`src/rtl/dmem_ctrl_pkg.sv`:
```
// ---------------------------------------------------------------------------
// dmem_ctrl_pkg
// Shared definitions for the data-memory controller and the CPU top that
// instantiates it: FSM state encoding, default access timeout and the width
// of the timeout counter.
// ---------------------------------------------------------------------------
package dmem_ctrl_pkg;

    typedef enum logic [1:0] {
        IDLE   = 2'd0,
        ACCESS = 2'd1,
        DONE   = 2'd2
    } dmem_state_t;

    // Maximum number of ACCESS cycles before an access is aborted.
    localparam int DMEM_TIMEOUT_DEFAULT = 16;

    // Wide enough for the largest legal timeout (255).
    localparam int DMEM_CNT_W = 8;

endpackage

```
`src/rtl/dmem_ctrl_if.sv`:
```
// ---------------------------------------------------------------------------
// dmem_ctrl_if
// Bundles the CPU-side request bus and the memory-side bus of the data-memory
// controller.
//   slave  : view of the controller (takes CPU requests, drives the memory)
//   master : view of the environment (CPU drives requests, memory responds)
// CPU side   : READ, WRITE, ADDRESS, WRITEDATA -> READDATA, BUSYWAIT, ERROR
// Memory side: MEM_READ, MEM_WRITE, MEM_ADDRESS, MEM_WRITEDATA
//              <- MEM_READDATA, MEM_BUSYWAIT
// ---------------------------------------------------------------------------
interface dmem_ctrl_if #(
    parameter int ADDR_W = 8,
    parameter int DATA_W = 8
);
    logic              READ;
    logic              WRITE;
    logic [ADDR_W-1:0] ADDRESS;
    logic [DATA_W-1:0] WRITEDATA;
    logic [DATA_W-1:0] READDATA;
    logic              BUSYWAIT;
    logic              ERROR;

    logic              MEM_READ;
    logic              MEM_WRITE;
    logic [ADDR_W-1:0] MEM_ADDRESS;
    logic [DATA_W-1:0] MEM_WRITEDATA;
    logic [DATA_W-1:0] MEM_READDATA;
    logic              MEM_BUSYWAIT;

    modport slave (
        input  READ, WRITE, ADDRESS, WRITEDATA, MEM_READDATA, MEM_BUSYWAIT,
        output READDATA, BUSYWAIT, ERROR,
               MEM_READ, MEM_WRITE, MEM_ADDRESS, MEM_WRITEDATA
    );

    modport master (
        output READ, WRITE, ADDRESS, WRITEDATA, MEM_READDATA, MEM_BUSYWAIT,
        input  READDATA, BUSYWAIT, ERROR,
               MEM_READ, MEM_WRITE, MEM_ADDRESS, MEM_WRITEDATA
    );
endinterface

```
`src/rtl/dmem_ctrl_timeout_counter.sv`:
```
// ---------------------------------------------------------------------------
// timeout_counter
// Counts ACCESS cycles of the data-memory controller.
//   CLK      : clock, rising edge
//   RESET    : synchronous, active-low reset (count -> 0)
//   clear    : load zero (has priority over enable)
//   enable   : increment by one
//   count    : current count (0 in the first ACCESS cycle)
//   terminal : high while count == TC_VALUE-1, i.e. in ACCESS cycle TC_VALUE
// ---------------------------------------------------------------------------
module timeout_counter
    import dmem_ctrl_pkg::*;
#(
    parameter int CNT_W    = DMEM_CNT_W,
    parameter int TC_VALUE = DMEM_TIMEOUT_DEFAULT
) (
    input  logic             CLK,
    input  logic             RESET,
    input  logic             clear,
    input  logic             enable,
    output logic [CNT_W-1:0] count,
    output logic             terminal
);

    logic [CNT_W-1:0] count_reg;

    always_ff @(posedge CLK) begin
        if (!RESET) begin
            count_reg <= '0;
        end else if (clear) begin
            count_reg <= '0;
        end else if (enable) begin
            count_reg <= count_reg + 1'b1;
        end
    end

    assign count    = count_reg;
    assign terminal = (count_reg == CNT_W'(TC_VALUE - 1));

endmodule

```
`src/rtl/dmem_ctrl.sv`:
```
// ---------------------------------------------------------------------------
// dmem_ctrl
// Data-memory controller between the CPU load/store unit and a multi-cycle
// memory. A request is latched in IDLE, presented to the memory in ACCESS
// until the memory is ready (or the timeout expires), and released in DONE.
//   CLK   : clock, rising edge
//   RESET : synchronous, active-low reset
//   bus   : dmem_ctrl_if.slave (CPU request bus and memory bus)
// Parameters: ADDR_W, DATA_W, TIMEOUT (2..255 ACCESS cycles)
// ---------------------------------------------------------------------------
module dmem_ctrl
    import dmem_ctrl_pkg::*;
#(
    parameter int ADDR_W  = 8,
    parameter int DATA_W  = 8,
    parameter int TIMEOUT = DMEM_TIMEOUT_DEFAULT
) (
    input  logic    CLK,
    input  logic    RESET,
    dmem_ctrl_if.slave bus
);

    dmem_state_t state_reg, state_next;

    logic [ADDR_W-1:0]     addr_reg;
    logic [DATA_W-1:0]     wdata_reg;
    logic [DATA_W-1:0]     rdata_reg;
    logic                  error_reg;
    logic                  mem_read_reg;
    logic                  mem_write_reg;

    logic                  accept;
    logic                  illegal;
    logic                  finish_ok;
    logic                  finish_timeout;
    logic                  busywait_comb;
    logic                  cnt_clear;
    logic                  cnt_enable;
    logic                  cnt_terminal;
    logic [DMEM_CNT_W-1:0] cnt_value;

    timeout_counter #(
        .CNT_W    (DMEM_CNT_W),
        .TC_VALUE (TIMEOUT)
    ) u_timeout (
        .CLK      (CLK),
        .RESET    (RESET),
        .clear    (cnt_clear),
        .enable   (cnt_enable),
        .count    (cnt_value),
        .terminal (cnt_terminal)
    );

    always_ff @(posedge CLK) begin
        if (!RESET) begin
            state_reg <= IDLE;
        end else begin
            state_reg <= state_next;
        end
    end

    always_comb begin
        state_next     = state_reg;
        accept         = 1'b0;
        illegal        = 1'b0;
        finish_ok      = 1'b0;
        finish_timeout = 1'b0;
        busywait_comb  = 1'b0;
        cnt_clear      = 1'b0;
        cnt_enable     = 1'b0;
        case (state_reg)
            IDLE: begin
                if (bus.READ && bus.WRITE) begin
                    illegal = 1'b1;
                end else if (bus.READ || bus.WRITE) begin
                    // Stall the CPU in the request cycle itself.
                    accept        = 1'b1;
                    busywait_comb = 1'b1;
                    cnt_clear     = 1'b1;
                    state_next    = ACCESS;
                end
            end
            ACCESS: begin
                busywait_comb = 1'b1;
                cnt_enable    = 1'b1;
                // The memory has not seen the strobe yet in the first
                // ACCESS cycle, so its busy flag is meaningless there.
                if (cnt_value != '0) begin
                    if (!bus.MEM_BUSYWAIT) begin
                        finish_ok  = 1'b1;
                        state_next = DONE;
                    end else if (cnt_terminal) begin
                        finish_timeout = 1'b1;
                        state_next     = DONE;
                    end
                end
            end
            DONE: begin
                state_next = IDLE;
            end
            default: begin
                state_next = IDLE;
            end
        endcase
    end

    always_ff @(posedge CLK) begin
        if (!RESET) begin
            addr_reg      <= '0;
            wdata_reg     <= '0;
            rdata_reg     <= '0;
            error_reg     <= 1'b0;
            mem_read_reg  <= 1'b0;
            mem_write_reg <= 1'b0;
        end else begin
            if (accept) begin
                addr_reg      <= bus.ADDRESS;
                wdata_reg     <= bus.WRITEDATA;
                mem_read_reg  <= bus.READ;
                mem_write_reg <= bus.WRITE;
            end
            if (finish_ok || finish_timeout) begin
                mem_read_reg  <= 1'b0;
                mem_write_reg <= 1'b0;
            end
            // Only loads ever update READDATA; an aborted load returns
            // all ones so the CPU never consumes stale data silently.
            if (finish_ok && mem_read_reg) begin
                rdata_reg <= bus.MEM_READDATA;
            end
            if (finish_timeout && mem_read_reg) begin
                rdata_reg <= '1;
            end
            if (finish_timeout || illegal) begin
                error_reg <= 1'b1;
            end
        end
    end

    assign bus.BUSYWAIT      = RESET && busywait_comb;
    assign bus.READDATA      = rdata_reg;
    assign bus.ERROR         = error_reg;
    assign bus.MEM_READ      = mem_read_reg;
    assign bus.MEM_WRITE     = mem_write_reg;
    assign bus.MEM_ADDRESS   = addr_reg;
    assign bus.MEM_WRITEDATA = wdata_reg;

endmodule

```
`src/flat_wrapper.sv`:
```
// flat-port wrapper written by rule: the top's interface ports become plain ports
module dmem_ctrl_flat import dmem_ctrl_pkg::*;
#(
    parameter int ADDR_W  = 8,
    parameter int DATA_W  = 8,
    parameter int TIMEOUT = DMEM_TIMEOUT_DEFAULT
)
  (CLK, RESET, bus_READ, bus_WRITE, bus_ADDRESS, bus_WRITEDATA, bus_MEM_READDATA, bus_MEM_BUSYWAIT, bus_READDATA, bus_BUSYWAIT, bus_ERROR, bus_MEM_READ, bus_MEM_WRITE, bus_MEM_ADDRESS, bus_MEM_WRITEDATA);
  dmem_ctrl_if #(.ADDR_W(ADDR_W), .DATA_W(DATA_W)) bus_i ();
  input  logic CLK;
  input  logic RESET;
  input wire logic [$bits(bus_i.READ)-1:0] bus_READ;
  input wire logic [$bits(bus_i.WRITE)-1:0] bus_WRITE;
  input wire logic [$bits(bus_i.ADDRESS)-1:0] bus_ADDRESS;
  input wire logic [$bits(bus_i.WRITEDATA)-1:0] bus_WRITEDATA;
  input wire logic [$bits(bus_i.MEM_READDATA)-1:0] bus_MEM_READDATA;
  input wire logic [$bits(bus_i.MEM_BUSYWAIT)-1:0] bus_MEM_BUSYWAIT;
  output wire logic [$bits(bus_i.READDATA)-1:0] bus_READDATA;
  output wire logic [$bits(bus_i.BUSYWAIT)-1:0] bus_BUSYWAIT;
  output wire logic [$bits(bus_i.ERROR)-1:0] bus_ERROR;
  output wire logic [$bits(bus_i.MEM_READ)-1:0] bus_MEM_READ;
  output wire logic [$bits(bus_i.MEM_WRITE)-1:0] bus_MEM_WRITE;
  output wire logic [$bits(bus_i.MEM_ADDRESS)-1:0] bus_MEM_ADDRESS;
  output wire logic [$bits(bus_i.MEM_WRITEDATA)-1:0] bus_MEM_WRITEDATA;
  assign bus_i.READ = bus_READ;
  assign bus_i.WRITE = bus_WRITE;
  assign bus_i.ADDRESS = bus_ADDRESS;
  assign bus_i.WRITEDATA = bus_WRITEDATA;
  assign bus_i.MEM_READDATA = bus_MEM_READDATA;
  assign bus_i.MEM_BUSYWAIT = bus_MEM_BUSYWAIT;
  assign bus_READDATA = bus_i.READDATA;
  assign bus_BUSYWAIT = bus_i.BUSYWAIT;
  assign bus_ERROR = bus_i.ERROR;
  assign bus_MEM_READ = bus_i.MEM_READ;
  assign bus_MEM_WRITE = bus_i.MEM_WRITE;
  assign bus_MEM_ADDRESS = bus_i.MEM_ADDRESS;
  assign bus_MEM_WRITEDATA = bus_i.MEM_WRITEDATA;
  dmem_ctrl #(.ADDR_W(ADDR_W), .DATA_W(DATA_W), .TIMEOUT(TIMEOUT)) u_core (.CLK(CLK), .RESET(RESET), .bus(bus_i));
endmodule
```
`config.mk`:
```
export PLATFORM = ihp-sg13g2
export DESIGN_NAME = dmem_ctrl_flat
export DESIGN_NICKNAME = d
export VERILOG_FILES = /design/src/rtl/dmem_ctrl_pkg.sv /design/src/rtl/dmem_ctrl_if.sv /design/src/rtl/dmem_ctrl_timeout_counter.sv /design/src/rtl/dmem_ctrl.sv /design/src/flat_wrapper.sv
export SDC_FILE = /design/constraint.sdc
export NUM_CORES = 1
export LEC_CHECK = 0
export BUFFER_PORTS_ARGS = -buffer_cell sg13g2_buf_2
export CAP_MARGIN = 20
export CELL_PAD_IN_SITES_DETAIL_PLACEMENT = 1
export CELL_PAD_IN_SITES_GLOBAL_PLACEMENT = 1
export CORE_MARGIN = 24
export CORE_UTILIZATION = 45
export DETAILED_ROUTE_END_ITERATION = 7
export MAX_ROUTING_LAYER = Metal4
export PLACE_DENSITY = 0.88
export SETUP_SLACK_MARGIN = 0.1
export SLEW_MARGIN = 20
export SYNTH_ARGS = -nofsm -noshare
export SYNTH_HDL_FRONTEND = slang
export SYNTH_HIERARCHICAL = 1
export SYNTH_SLANG_ARGS = --single-unit
```
`constraint.sdc`:
```
create_clock -name CLK -period 1.9 [get_ports CLK]
set_input_delay 0.095 -clock CLK [delete_from_list [all_inputs] [get_ports CLK]]
set_output_delay 0.095 -clock CLK [all_outputs]
set_load 0.05 [all_outputs]
```
==> flow_summary.html, run 1 <==
<table>
<tr><th>Metric</th><th>Value</th></tr>
<tr><th colspan="2">Floorplanning</th></tr>
<tr><td>Width of the chip</td><td>133 um</td></tr>
<tr><td>Vertical die dimension</td><td>133 um</td></tr>
<tr><td>Well-Tap Cells</td><td>0</td></tr>
<tr><td>Core Rows</td><td>21</td></tr>
<tr><td>Area inside the core boundary</td><td>6710 sq um</td></tr>
<tr><td>Ports placed on the boundary</td><td>57</td></tr>
<tr><td>Starting utilization of the core area</td><td>48.2%</td></tr>
<tr><td>Total die area</td><td>17600 sq um</td></tr>
<tr><th colspan="2">Clock network</th></tr>
<tr><td>Clock transition at the registers of the reported paths</td><td>0.04 ns</td></tr>
<tr><td>Hold Buf Count CTS</td><td>0</td></tr>
<tr><td>Post-CTS setup repair buffer count</td><td>0</td></tr>
<tr><td>Clock tree buffer depth</td><td>2</td></tr>
<tr><td>Number of gates given a new drive strength after cts</td><td>0</td></tr>
<tr><td>TritonCTS clock tree</td><td>built</td></tr>
<tr><td>Sink Count</td><td>37</td></tr>
<tr><td>Master cell of the clock root buffer</td><td>buf_4</td></tr>
<tr><td>Total CTS buffers</td><td>9</td></tr>
<tr><td>Clock H-tree levels</td><td>3</td></tr>
<tr><td>Clock network latency to the later pin of the worst-skew pair</td><td>0.22 ns</td></tr>
<tr><th colspan="2">Routing</th></tr>
<tr><td>First DRT Iteration DRCs</td><td>64</td></tr>
<tr><td>DRT Pass-1 Iters</td><td>4</td></tr>
<tr><td># DRC</td><td>0</td></tr>
<tr><td>Antenna Violating Nets Remaining</td><td>0</td></tr>
<tr><td>Routed Metal2 length</td><td>3.64 mm</td></tr>
<tr><td>Post-Route WL</td><td>6.63 mm</td></tr>
<tr><td>Detailed-routed wire length on Metal3</td><td>2.93 mm</td></tr>
<tr><td>Metal4 routed wirelength</td><td>63 um</td></tr>
<tr><td>Vias after detailed routing</td><td>1353</td></tr>
<tr><td>Routed length per placed instance</td><td>25.0 um</td></tr>
<tr><td>Detailed-route vias per instance</td><td>5.11</td></tr>
<tr><th colspan="2">Place</th></tr>
<tr><td>Placed insts</td><td>253</td></tr>
<tr><td>Half-perimeter wire length after detailed placement</td><td>5.31 mm</td></tr>
<tr><td>Worst slack, placed</td><td>0.470 ns</td></tr>
<tr><td>Routability congestion estimate</td><td>0.663</td></tr>
<tr><td>Port Buf Inserts</td><td>56</td></tr>
<tr><th colspan="2">Timing</th></tr>
<tr><td>Final setup violation count</td><td>0</td></tr>
<tr><td>Final critical delay including setup and external delays</td><td>1.45 ns</td></tr>
<tr><td>Post-route setup TNS</td><td>0 ns</td></tr>
<tr><td>Final hold violation count</td><td>0</td></tr>
<tr><td>Worst Max-Slew Pin Slew</td><td>0.394 ns</td></tr>
<tr><td>Number of pins exceeding their max-slew limit in the final report</td><td>0</td></tr>
<tr><td>Clock tree skew after final layout</td><td>0.00546 ns</td></tr>
<tr><td>Max_slew headroom</td><td>84.3%</td></tr>
<tr><td>Smallest setup slack after layout</td><td>0.451 ns</td></tr>
<tr><td>Unrepaired setup endpoints after global routing</td><td>no</td></tr>
<tr><td>Ratio of final minimum period to clock period</td><td>76.3%</td></tr>
<tr><td>Number of max-fanout violations in the final report</td><td>0</td></tr>
<tr><td>Timing-limited maximum frequency</td><td>0.690 GHz</td></tr>
<tr><th colspan="2">Synth</th></tr>
<tr><td>Commonest cells post-synth</td><td>dfrbpq_1 (37), and2_1 (22), inv_1 (18)</td></tr>
<tr><td>Synthesis warning total</td><td>5</td></tr>
<tr><td>Most used flip-flop cell after synthesis</td><td>dfrbpq_1</td></tr>
<tr><td>Post-Synthesis Cells</td><td>161</td></tr>
<tr><td>Yosys top cell by area</td><td>dfrbpq_1</td></tr>
<tr><td>Average cell area after synthesis</td><td>20.1 sq um</td></tr>
<tr><td>Sequential share of the synthesized area</td><td>56.1%</td></tr>
<tr><td>Cell types with the largest area share after synthesis</td><td>dfrbpq_1 (56%), mux2_1 (6.7%), and2_1 (6.2%)</td></tr>
<tr><td>Netlist area before placement</td><td>3230 sq um</td></tr>
<tr><td>#FFs+latches synth</td><td>37</td></tr>
<tr><td>Most numerous cell in the Yosys netlist</td><td>dfrbpq_1</td></tr>
<tr><td>Proportion of netlist area held by the largest area contributor</td><td>56.1%</td></tr>
<tr><td>Post-synth cell types</td><td>30</td></tr>
<tr><th colspan="2">Power and ir drop</th></tr>
<tr><td>Pwr per Cell Area</td><td>424 nW/um^2</td></tr>
<tr><td>Internal power</td><td>1.40 mW</td></tr>
<tr><td>Maximum vdd drop</td><td>3.98 mV</td></tr>
<tr><td>Static leakage</td><td>153 nW</td></tr>
<tr><td>Portion of total power attributed to sequential cells</td><td>64.5%</td></tr>
<tr><td>Portion of total power attributed to combinational logic</td><td>15.0%</td></tr>
<tr><td>Net switching component of the power</td><td>0.345 mW</td></tr>
<tr><td>Total Power Consumption</td><td>1.74 mW</td></tr>
<tr><td>Switching portion of total power</td><td>19.8%</td></tr>
<tr><td>Clock network fraction of total power</td><td>20.5%</td></tr>
<tr><th colspan="2">Global routing</th></tr>
<tr><td>Maximum number of pins on one net before global-route repair</td><td>9</td></tr>
<tr><td>Global-route wire length before repair</td><td>10.1 mm</td></tr>
<tr><td>Global routing usage summed across all routing layers</td><td>7.22%</td></tr>
<tr><td>Vias in the first global route</td><td>1490</td></tr>
<tr><td>Antenna violations before repair</td><td>0</td></tr>
<tr><td>Total overflow reported by the global router</td><td>0</td></tr>
<tr><th colspan="2">Final layout</th></tr>
<tr><td>Layout overhead on the synthesized area</td><td>26.9%</td></tr>
<tr><td>Nets</td><td>293</td></tr>
<tr><td>Share of final-layout standard cells stronger than drive strength 1</td><td>30.6%</td></tr>
<tr><td>Final core utilization</td><td>61.2%</td></tr>
<tr><td>Sequential cell area</td><td>1810 sq um</td></tr>
<tr><td>Area of the multi-input gates</td><td>1190 sq um</td></tr>
<tr><td>Final standard cell count with taps included and fillers excluded</td><td>265</td></tr>
<tr><td>Filler Cell Count</td><td>466</td></tr>
<tr><td>Antenna cells</td><td>0</td></tr>
<tr><th colspan="2">Worst setup path</th></tr>
<tr><td>Sort of element at the end of the critical path</td><td>flip-flop</td></tr>
<tr><td>Critical Path Source Type</td><td>flip-flop</td></tr>
<tr><td>Data required time of the worst path</td><td>1.96 ns</td></tr>
<tr><td>Largest fanout on the critical path</td><td>8</td></tr>
<tr><td>Critical path data arrival time</td><td>1.51 ns</td></tr>
<tr><td>Path type of the worst setup path</td><td>flip-flop to flip-flop</td></tr>
<tr><th colspan="2">Outcome</th></tr>
<tr><td>Outcome</td><td>finished clean</td></tr>
<tr><th colspan="2">Job</th></tr>
<tr><td>Max Cap Violations</td><td>0</td></tr>
<tr><th colspan="2">Hold path</th></tr>
<tr><td>Kind of path behind the tightest hold check</td><td>primary input to flip-flop</td></tr>
</table>
-- power groups by stage --
stage | clock network [mW] | registers (mW) | logic [mW]
floorplan | 0 | 1.19 | 0.140
global placement | 0 | 1.13 | 0.257
detailed placement | 0 | 1.14 | 0.261
CTS | 0.369 | 1.12 | 0.263
global route | 0.403 | 1.13 | 0.282
finish | 0.357 | 1.12 | 0.261
-- per-layer routing --
| metal | track usage, % | part of all wire [%] |
|---|---|---|
| Metal5 | - | 0 |
| Metal4 | 0 | 0.95 |
| Metal3 | 8.28 | 44 |
| Metal2 | 13.1 | 55 |
-- cell usage in the layout, fill, tap and decap left out, types with 4 or more instances in the layout --
| cell type | count |
|---|---|
| xor2_1 | 4 |
| mux2_1 | 12 |
| a221oi_1 | 8 |
| tiehi | 37 |
| dfrbpq_1 | 37 |
| nor2_1 | 8 |
| a21oi_1 | 4 |
| buf_4 | 9 |
| buf_2 | 56 |
| mux2_2 | 9 |
| and2_1 | 22 |
| buf_1 | 7 |
| nand3_1 | 5 |
| inv_1 | 21 |
-- logic make-up after synthesis --
group / after synthesis / synth area share, %
AND/OR/NAND/NOR: 57 / 17.3
flip-flops: 37 / 56.1
buffers and inverters: 26 / 6.62
multiplexers: 21 / 12.3
AO/OA/AOI/OAI: 13 / 4.99
XOR/XNOR: 5 / 2.24
other: 2 / 0.449
-- metrics by stage --
stage,instance area [sq um],hold slack [ns]
finish,4100,0.0568
global route,4100,0.0415
CTS,4100,0.0498
detailed placement,3960,0.282
global placement,3960,0.279
floorplan,3490,0.210
-- worst paths after layout --
kind,from,to,slack [ns],depth (start not counted)
worst max-delay path,u_core/u_timeout/count[1],u_core/bus.READDATA[5],0.45,5
worst min register to register,u_core/bus.READDATA[3],u_core/bus.READDATA[3],0.31,2
worst max register to register,u_core/u_timeout/count[1],u_core/bus.READDATA[5],0.45,5
worst min-delay path,bus_MEM_READDATA[3],u_core/bus.READDATA[3],0.06,3
-- worst max-delay path, cell delays in order, from the launching register on --
cell	delay, ns
dfrbpq_1	0.25
and4_1	0.22
and2_1	0.12
nand2b_1	0.09
nand4_1	0.36
a221oi_1	0.25
-- area by class of cell --
type | count | area share (%)
flip-flops and latches | 37 | 44.2
multi-input cells | 96 | 29.1
repair buffers | 63 | 13.6
tie cells | 37 | 6.55
clock buffers | 9 | 3.18
inverters | 20 | 3.01
clock inverters | 3 | 0.398
No activity file was read; power rests on OpenSTA's default activity.
==> inputs of run 2 (changes only) <==
Settings changed: CORE_UTILIZATION 45 to 42, PLACE_DENSITY 0.88 to 0.83.
Clock period 1.9 ns to 1.5 ns, I/O delays scaled along.
==> run 2 against run 1 <==
First-iteration DRC count down 1.6%. Die area up 4.5%. Sequential share of layout area unchanged. Critical path type unchanged. Critical endpoint is now u_core/bus.READDATA[0].
==> flow_summary.html, run 2 (synthesis gave the netlist of run 1 again) <==
<table>
<tr><th>Metric</th><th>Value</th></tr>
<tr><th colspan="2">Clock network</th></tr>
<tr><td>Number of gates given a new drive strength after cts</td><td>0 (unchanged)</td></tr>
<tr><td>Clock network latency to the later pin of the worst-skew pair</td><td>0.22 ns (about the same)</td></tr>
<tr><td>Master cell of the clock root buffer</td><td>buf_4</td></tr>
<tr><td>Clock tree buffer depth</td><td>2 (unchanged)</td></tr>
<tr><td>Sink Count</td><td>37 (unchanged)</td></tr>
<tr><td>Total CTS buffers</td><td>9 (unchanged)</td></tr>
<tr><td>Post-CTS setup repair buffer count</td><td>0 (unchanged)</td></tr>
<tr><td>Hold Buf Count CTS</td><td>0 (unchanged)</td></tr>
<tr><td>Clock transition at the registers of the reported paths</td><td>0.04 ns (about the same)</td></tr>
<tr><td>TritonCTS clock tree</td><td>built</td></tr>
<tr><td>Clock H-tree levels</td><td>3 (unchanged)</td></tr>
<tr><th colspan="2">Routing</th></tr>
<tr><td>Metal4 routed wirelength</td><td>48 um (-24%)</td></tr>
<tr><td># DRC</td><td>0 (unchanged)</td></tr>
<tr><td>Routed Metal2 length</td><td>3.85 mm (+5.9%)</td></tr>
<tr><td>DRT Pass-1 Iters</td><td>4 (unchanged)</td></tr>
<tr><td>Vias after detailed routing</td><td>1282 (-5.2%)</td></tr>
<tr><td>Antenna Violating Nets Remaining</td><td>0 (unchanged)</td></tr>
<tr><td>Routed length per placed instance</td><td>23.4 um (-6.4%)</td></tr>
<tr><td>Detailed-route vias per instance</td><td>4.84 (-5.2%)</td></tr>
<tr><td>Detailed-routed wire length on Metal3</td><td>2.30 mm (-21%)</td></tr>
<tr><td>First DRT Iteration DRCs</td><td>63 (-1.6%)</td></tr>
<tr><td>Post-Route WL</td><td>6.20 mm (-6.4%)</td></tr>
<tr><th colspan="2">Worst setup path</th></tr>
<tr><td>Critical path origin</td><td>u_core/u_timeout/count[2]</td></tr>
<tr><td>Setup slack, reg-to-reg</td><td>0.24 ns (-0.21 ns)</td></tr>
<tr><td>Data required time of the worst path</td><td>1.58 ns (-0.38 ns)</td></tr>
<tr><td>Critical Path Slowest Stage Cell</td><td>dfrbpq_1</td></tr>
<tr><td>Critical Path Source Type</td><td>flip-flop</td></tr>
<tr><td>Worst flop-to-flop path endpoint</td><td>u_core/bus.READDATA[0]</td></tr>
<tr><td>Critical path data arrival time</td><td>1.34 ns (-0.17 ns)</td></tr>
<tr><td>Path type of the worst setup path</td><td>flip-flop to flip-flop</td></tr>
<tr><td>FF-to-FF Start</td><td>u_core/u_timeout/count[2]</td></tr>
<tr><td>Sort of element at the end of the critical path</td><td>flip-flop</td></tr>
<tr><td>Largest fanout on the critical path</td><td>8 (unchanged)</td></tr>
<tr><td>Number of cells traversed by the worst register-to-register path</td><td>6 (+1)</td></tr>
<tr><td>Cell chain of the critical path</td><td>and4_1 -&gt; and2_1 -&gt; nand2b_1 -&gt; nand4_1 -&gt; buf_1 -&gt; a221oi_1</td></tr>
<tr><td>Delay of the slowest cell on the worst path</td><td>0.24 ns (-0.12 ns)</td></tr>
<tr><th colspan="2">Final layout</th></tr>
<tr><td>Share of final-layout standard cells stronger than drive strength 1</td><td>30.6% (unchanged)</td></tr>
<tr><td>Highest-count cells in the layout ignoring fill and taps</td><td>buf_2 (56), dfrbpq_1 (37), tiehi (37)</td></tr>
<tr><td>Antenna cells</td><td>0 (unchanged)</td></tr>
<tr><td>Commonest non-fill, non-tap cell in the layout</td><td>buf_2</td></tr>
<tr><td>Nets</td><td>293 (unchanged)</td></tr>
<tr><td>Layout overhead on the synthesized area</td><td>26.9% (unchanged)</td></tr>
<tr><th colspan="2">Timing</th></tr>
<tr><td>Final setup violation count</td><td>0 (unchanged)</td></tr>
<tr><td>Worst Max-Slew Pin Slew</td><td>0.219 ns (-0.174 ns)</td></tr>
<tr><td>Unrepaired setup endpoints after global routing</td><td>no</td></tr>
<tr><td>Final critical delay including setup and external delays</td><td>1.26 ns (-0.186 ns)</td></tr>
<tr><td>Clock tree skew after final layout</td><td>0.00568 ns (+0.000216 ns)</td></tr>
<tr><td>Ratio of final minimum period to clock period</td><td>84.2% (+8.0 points)</td></tr>
<tr><td>Number of max-fanout violations in the final report</td><td>0 (unchanged)</td></tr>
<tr><td>Number of pins exceeding their max-slew limit in the final report</td><td>0 (unchanged)</td></tr>
<tr><td>Worst Hold Margin</td><td>0.0322 ns (-0.0246 ns)</td></tr>
<tr><td>Final hold violation count</td><td>0 (unchanged)</td></tr>
<tr><td>Timing-limited maximum frequency</td><td>0.791 GHz (+15%)</td></tr>
<tr><td>Smallest setup slack after layout</td><td>0.236 ns (-0.214 ns)</td></tr>
<tr><td>Post-route setup TNS</td><td>0 ns (unchanged)</td></tr>
<tr><td>Max_slew headroom</td><td>91.3% (+7.0 points)</td></tr>
<tr><th colspan="2">Floorplanning</th></tr>
<tr><td>Area inside the core boundary</td><td>7260 sq um (+8.3%)</td></tr>
<tr><td>Starting utilization of the core area</td><td>44.5% (-3.7 points)</td></tr>
<tr><td>Core Rows</td><td>22 (+4.8%)</td></tr>
<tr><td>Well-Tap Cells</td><td>0 (unchanged)</td></tr>
<tr><td>Vertical die dimension</td><td>136 um (+2.2%)</td></tr>
<tr><td>Total die area</td><td>18400 sq um (+4.5%)</td></tr>
<tr><td>Width of the chip</td><td>136 um (+2.2%)</td></tr>
<tr><td>Ports placed on the boundary</td><td>57 (unchanged)</td></tr>
<tr><th colspan="2">Power and ir drop</th></tr>
<tr><td>Maximum vdd drop</td><td>4.64 mV (+17%)</td></tr>
<tr><td>Pwr per Cell Area</td><td>536 nW/um^2 (+26%)</td></tr>
<tr><td>Static leakage</td><td>191 nW (+25%)</td></tr>
<tr><th colspan="2">Hold path</th></tr>
<tr><td>Worst Hold Depth</td><td>3 (unchanged)</td></tr>
<tr><td>Kind of path behind the tightest hold check</td><td>primary input to flip-flop</td></tr>
<tr><td>Worst hold path startpoint</td><td>bus_MEM_READDATA[3]</td></tr>
<tr><td>Endpoint with the worst hold slack</td><td>u_core/bus.READDATA[3]</td></tr>
<tr><th colspan="2">Place</th></tr>
<tr><td>Worst slack, placed</td><td>0.247 ns (-0.224 ns)</td></tr>
<tr><td>Port Buf Inserts</td><td>56 (unchanged)</td></tr>
<tr><td>Half-perimeter wire length after detailed placement</td><td>5.10 mm (-4.0%)</td></tr>
<tr><td>Routability congestion estimate</td><td>0.576 (-13%)</td></tr>
<tr><th colspan="2">Global routing</th></tr>
<tr><td>Vias in the first global route</td><td>1438 (-3.5%)</td></tr>
<tr><td>Global-route wire length before repair</td><td>9.62 mm (-4.4%)</td></tr>
<tr><td>Antenna violations before repair</td><td>0 (unchanged)</td></tr>
<tr><td>Total overflow reported by the global router</td><td>0 (unchanged)</td></tr>
<tr><td>Maximum number of pins on one net before global-route repair</td><td>9 (unchanged)</td></tr>
<tr><td>Global routing usage summed across all routing layers</td><td>6.74% (-0.48 points)</td></tr>
<tr><th colspan="2">Outcome</th></tr>
<tr><td>Outcome</td><td>finished clean</td></tr>
<tr><th colspan="2">Job</th></tr>
<tr><td>Max Cap Violations</td><td>0 (unchanged)</td></tr>
</table>
-- run 2: cell counts in the layout (fill, tap and decap cells not counted) --
Identical to the previous run, type by type.
-- run 2: area by class of cell --
cell class	count	area [sq um]
Clock buffer	9	131
Clock inverter	3	16.3
Timing Repair Buffer	63	559
Multi-Input combinational cell	96	1190
Sequential cell	37	1810
Inverter	20	123
Tie cell	37	269
Fill cell	495	3160
-- run 2: critical path: cells and delay by family (launching register included) --
| kind | cells | cell delay [ns] |
|---|---|---|
| compound gates | 1 | 0.17 |
| simple gates | 4 | 0.56 |
| flops | 1 | 0.24 |
| buf+inv | 1 | 0.16 |
-- run 2: how the worst max path moves through the flow --
stage | cells after the start | end
finish | 6 | u_core/bus.READDATA[0]
global route | 6 | u_core/bus.READDATA[5]
CTS | 6 | u_core/bus.READDATA[0]
detailed placement | 6 | u_core/bus.READDATA[0]
global placement | 6 | u_core/bus.READDATA[4]
floorplan | 6 | u_core/bus.READDATA[0]
-- run 2: metal layers --
| metal | part of all wire, % | GRT usage (%) | up-vias |
|---|---|---|---|
| Metal1 | - | - | 740 |
| Metal2 | 62 | 13.7 | 529 |
| Metal3 | 37 | 6.58 | 13 |
| Metal4 | 0.77 | 0 | 0 |
| Metal5 | 0 | - | - |
-- run 2: stage by stage --
stage | instances | util [%] | instance area [sq um] | power (mW)
global route | 265 | 56.5 | 4100 | 2.29
global placement | 253 | 54.4 | 3960 | 1.76
CTS | 265 | 56.5 | 4100 | 2.22
finish | 265 | 56.5 | 4100 | 2.20
floorplan | 196 | - | 3490 | 1.68
detailed placement | 253 | 54.4 | 3960 | 1.77
-- run 2: report_power, final --
part           internal, mW  total [mW]  switching (mW)
combinational         0.142       0.327           0.185
sequential             1.40        1.42          0.0193
clock                 0.226       0.451           0.225
total                  1.77        2.20           0.430
==> inputs of run 3 (changes only) <==
Settings changed: CORE_UTILIZATION 42 to 38, PLACE_DENSITY 0.83 to 0.8.
Clock period 1.5 ns to 1.15 ns, I/O delays scaled along.
==> run 3 against run 2 <==
Highest routed layer unchanged. Die area rose by 6.7%. Sequential power is 30% higher. Combinational power grew 39%. Clock-buffer cell count up 3. Clock power rose by 40%. Non-clock buffer count rose by 23.
==> flow_summary.html, run 3 (synthesis gave the netlist of run 1 again) <==
<table>
<tr><th>Metric</th><th>Value</th></tr>
<tr><th colspan="2">Outcome</th></tr>
<tr><td>Outcome</td><td>finished clean</td></tr>
<tr><th colspan="2">Place</th></tr>
<tr><td>Placed insts</td><td>263 (+4.0%)</td></tr>
<tr><td>Half-perimeter wire length after detailed placement</td><td>5.28 mm (+3.6%)</td></tr>
<tr><td>Worst slack, placed</td><td>-0.0285 ns (-0.275 ns)</td></tr>
<tr><td>Port Buf Inserts</td><td>56 (unchanged)</td></tr>
<tr><td>Routability congestion estimate</td><td>0.627 (+8.8%)</td></tr>
<tr><th colspan="2">Power and ir drop</th></tr>
<tr><td>Pwr per Cell Area</td><td>674 nW/um^2 (+26%)</td></tr>
<tr><td>Static leakage</td><td>221 nW (+16%)</td></tr>
<tr><td>Maximum vdd drop</td><td>7.63 mV (+64%)</td></tr>
<tr><th colspan="2">Hold path</th></tr>
<tr><td>Worst Hold Depth</td><td>3 (unchanged)</td></tr>
<tr><td>Endpoint with the worst hold slack</td><td>u_core/bus.READDATA[6]</td></tr>
<tr><td>Worst hold path startpoint</td><td>bus_MEM_READDATA[6]</td></tr>
<tr><td>Kind of path behind the tightest hold check</td><td>primary input to flip-flop</td></tr>
<tr><th colspan="2">Worst setup path</th></tr>
<tr><td>Family of cells with the greatest summed delay on the critical path</td><td>simple AND/OR/NAND/NOR gates</td></tr>
<tr><td>Delay of the slowest cell on the worst path</td><td>0.19 ns (-0.05 ns)</td></tr>
<tr><td>Critical path data arrival time</td><td>1.15 ns (-0.19 ns)</td></tr>
<tr><td>Number of cells traversed by the worst register-to-register path</td><td>6 (unchanged)</td></tr>
<tr><td>Setup slack, reg-to-reg</td><td>0.08 ns (-0.16 ns)</td></tr>
<tr><td>Data required time of the worst path</td><td>1.23 ns (-0.35 ns)</td></tr>
<tr><td>FF-to-FF Start</td><td>u_core/u_timeout/count[2]</td></tr>
<tr><td>Critical Path Source Type</td><td>flip-flop</td></tr>
<tr><td>Largest fanout on the critical path</td><td>8 (unchanged)</td></tr>
<tr><td>Path type of the worst setup path</td><td>flip-flop to flip-flop</td></tr>
<tr><td>Worst flop-to-flop path endpoint</td><td>u_core/bus.READDATA[5]</td></tr>
<tr><td>Critical Path Slowest Stage Cell</td><td>dfrbpq_2</td></tr>
<tr><td>Buf/Inv on CP</td><td>1 (unchanged)</td></tr>
<tr><td>Sort of element at the end of the critical path</td><td>flip-flop</td></tr>
<tr><td>Cell chain of the critical path</td><td>and4_1 -&gt; and2_1 -&gt; nand2b_1 -&gt; nand4_1 -&gt; buf_4 -&gt; a221oi_1</td></tr>
<tr><th colspan="2">Timing</th></tr>
<tr><td>Worst Max-Slew Pin Slew</td><td>0.162 ns (-0.0573 ns)</td></tr>
<tr><td>Number of max-fanout violations in the final report</td><td>0 (unchanged)</td></tr>
<tr><td>Worst Hold Margin</td><td>0.0134 ns (-0.0188 ns)</td></tr>
<tr><td>Final hold violation count</td><td>0 (unchanged)</td></tr>
<tr><td>Post-route setup TNS</td><td>0 ns (unchanged)</td></tr>
<tr><td>Smallest setup slack after layout</td><td>0.0793 ns (-0.157 ns)</td></tr>
<tr><td>Final setup violation count</td><td>0 (unchanged)</td></tr>
<tr><td>Unrepaired setup endpoints after global routing</td><td>yes</td></tr>
<tr><td>Timing-limited maximum frequency</td><td>0.934 GHz (+18%)</td></tr>
<tr><td>Clock tree skew after final layout</td><td>0.00579 ns (+0.000118 ns)</td></tr>
<tr><td>Max_slew headroom</td><td>93.5% (+2.3 points)</td></tr>
<tr><td>Final critical delay including setup and external delays</td><td>1.07 ns (-0.193 ns)</td></tr>
<tr><td>Ratio of final minimum period to clock period</td><td>93.1% (+8.9 points)</td></tr>
<tr><td>Number of pins exceeding their max-slew limit in the final report</td><td>0 (unchanged)</td></tr>
<tr><th colspan="2">Global routing</th></tr>
<tr><td>Metal3 routing resource usage after global routing</td><td>7.10% (+0.52 points)</td></tr>
<tr><td>Routing layer with the top usage in global route</td><td>Metal2</td></tr>
<tr><td>Global-route wire length before repair</td><td>10.5 mm (+8.8%)</td></tr>
<tr><td>Antenna violations before repair</td><td>0 (unchanged)</td></tr>
<tr><td>Maximum number of pins on one net before global-route repair</td><td>9 (unchanged)</td></tr>
<tr><td>Grt Metal2 use</td><td>13.4% (-0.28 points)</td></tr>
<tr><td>Global routing usage summed across all routing layers</td><td>6.91% (+0.17 points)</td></tr>
<tr><td>Total overflow reported by the global router</td><td>0 (unchanged)</td></tr>
<tr><td>Metal4 routing resource usage after global routing</td><td>0.165% (+0.17 points)</td></tr>
<tr><td>Vias in the first global route</td><td>1584 (+10%)</td></tr>
<tr><th colspan="2">Floorplanning</th></tr>
<tr><td>Ports placed on the boundary</td><td>57 (unchanged)</td></tr>
<tr><td>Area inside the core boundary</td><td>8010 sq um (+10%)</td></tr>
<tr><td>Starting utilization of the core area</td><td>40.4% (-4.2 points)</td></tr>
<tr><td>Width of the chip</td><td>140 um (+3.3%)</td></tr>
<tr><td>Total die area</td><td>19700 sq um (+6.7%)</td></tr>
<tr><td>Well-Tap Cells</td><td>0 (unchanged)</td></tr>
<tr><td>Core Rows</td><td>23 (+4.5%)</td></tr>
<tr><td>Vertical die dimension</td><td>140 um (+3.3%)</td></tr>
<tr><th colspan="2">Routing</th></tr>
<tr><td>DRT Pass-1 Iters</td><td>4 (unchanged)</td></tr>
<tr><td>Detailed-route vias per instance</td><td>4.79 (-0.98%)</td></tr>
<tr><td>Routed length per placed instance</td><td>23.3 um (-0.21%)</td></tr>
<tr><td># DRC</td><td>0 (unchanged)</td></tr>
<tr><td>First DRT Iteration DRCs</td><td>66 (+4.8%)</td></tr>
<tr><td>Vias after detailed routing</td><td>1394 (+8.7%)</td></tr>
<tr><td>Antenna Violating Nets Remaining</td><td>0 (unchanged)</td></tr>
<tr><td>Post-Route WL</td><td>6.79 mm (+9.6%)</td></tr>
<tr><th colspan="2">Final layout</th></tr>
<tr><td>Antenna cells</td><td>0 (unchanged)</td></tr>
<tr><td>Share of final-layout standard cells stronger than drive strength 1</td><td>31.3% (+0.71 points)</td></tr>
<tr><td>Highest-count cells in the layout ignoring fill and taps</td><td>buf_2 (58), tiehi (37), dfrbpq_1 (33)</td></tr>
<tr><td>Layout overhead on the synthesized area</td><td>34.7%</td></tr>
<tr><td>Nets</td><td>316 (+7.8%)</td></tr>
<tr><td>Final standard cell count with taps included and fillers excluded</td><td>291 (+9.8%)</td></tr>
<tr><td>Commonest non-fill, non-tap cell in the layout</td><td>buf_2</td></tr>
<tr><th colspan="2">Clock network</th></tr>
<tr><td>Sink Count</td><td>37 (unchanged)</td></tr>
<tr><td>Clock transition at the registers of the reported paths</td><td>0.04 ns (about the same)</td></tr>
<tr><td>Master cell of the clock root buffer</td><td>buf_4</td></tr>
<tr><td>Clock tree buffer depth</td><td>2 (unchanged)</td></tr>
<tr><td>Total CTS buffers</td><td>9 (unchanged)</td></tr>
<tr><td>Clock network latency to the later pin of the worst-skew pair</td><td>0.23 ns (about the same)</td></tr>
<tr><td>Clock H-tree levels</td><td>3 (unchanged)</td></tr>
<tr><td>TritonCTS clock tree</td><td>built</td></tr>
<tr><th colspan="2">Job</th></tr>
<tr><td>Max Cap Violations</td><td>0 (unchanged)</td></tr>
</table>
-- run 3: cell type report --
cell class	instances	area (sq um)
timing repair buffer	86	771
multi-input combinational	96	1200
clock buffer	12	152
fill	553	3660
inverter	20	123
tie	37	269
clock inverter	3	16.3
sequential	37	1820
-- run 3: timing repair --
action	in CTS	in global routing
pin swaps	5	10
hold buffers	3	0
gates resized for setup	3	3
endpoints found under the hold margin	3	0
setup buffers	6	4
endpoints found under the setup margin	8	13
gates cloned	0	0
-- run 3: worst max-delay path by stage --
stage	startpoint	end	slack, ns	cells past startpoint
finish	u_core/u_timeout/count[2]	u_core/bus.READDATA[5]	0.08	6
global route	u_core/u_timeout/count[2]	u_core/bus.READDATA[5]	-0.01	6
CTS	u_core/u_timeout/count[2]	u_core/bus.READDATA[5]	0.05	6
detailed placement	u_core/u_timeout/count[3]	u_core/bus.READDATA[5]	-0.03	6
global placement	u_core/u_timeout/count[4]	u_core/bus.READDATA[2]	0.04	6
floorplan	u_core/u_timeout/count[0]	u_core/bus.READDATA[0]	0.09	6
-- run 3: through the flow --
stage                     power (mW)  cell area [sq um]  util [%]
after floorplan                 2.20               3490         -
after global placement          2.30               4040      50.4
after detailed placement        2.31               4040      50.4
after CTS                       2.96               4310      53.8
after global routing            3.07               4360      54.4
final                           2.93               4360      54.4
-- run 3: worst min-delay path, cell delays in order --
cell      delay (ns)
buf_2           0.06
inv_1           0.03
a221oi_1        0.06
-- run 3: layer usage --
metal,vias up,routed length [um],share of wire (%)
Metal2,582,4070,60
Metal3,20,2590,38
Metal1,792,-,-
Metal4,0,131,1.9
Metal5,-,0,0
-- run 3: power breakdown --
part / total, mW / internal, mW / switching (mW)
registers: 1.85 / 1.83 / 0.0217
clock network: 0.632 / 0.324 / 0.308
logic: 0.453 / 0.201 / 0.251
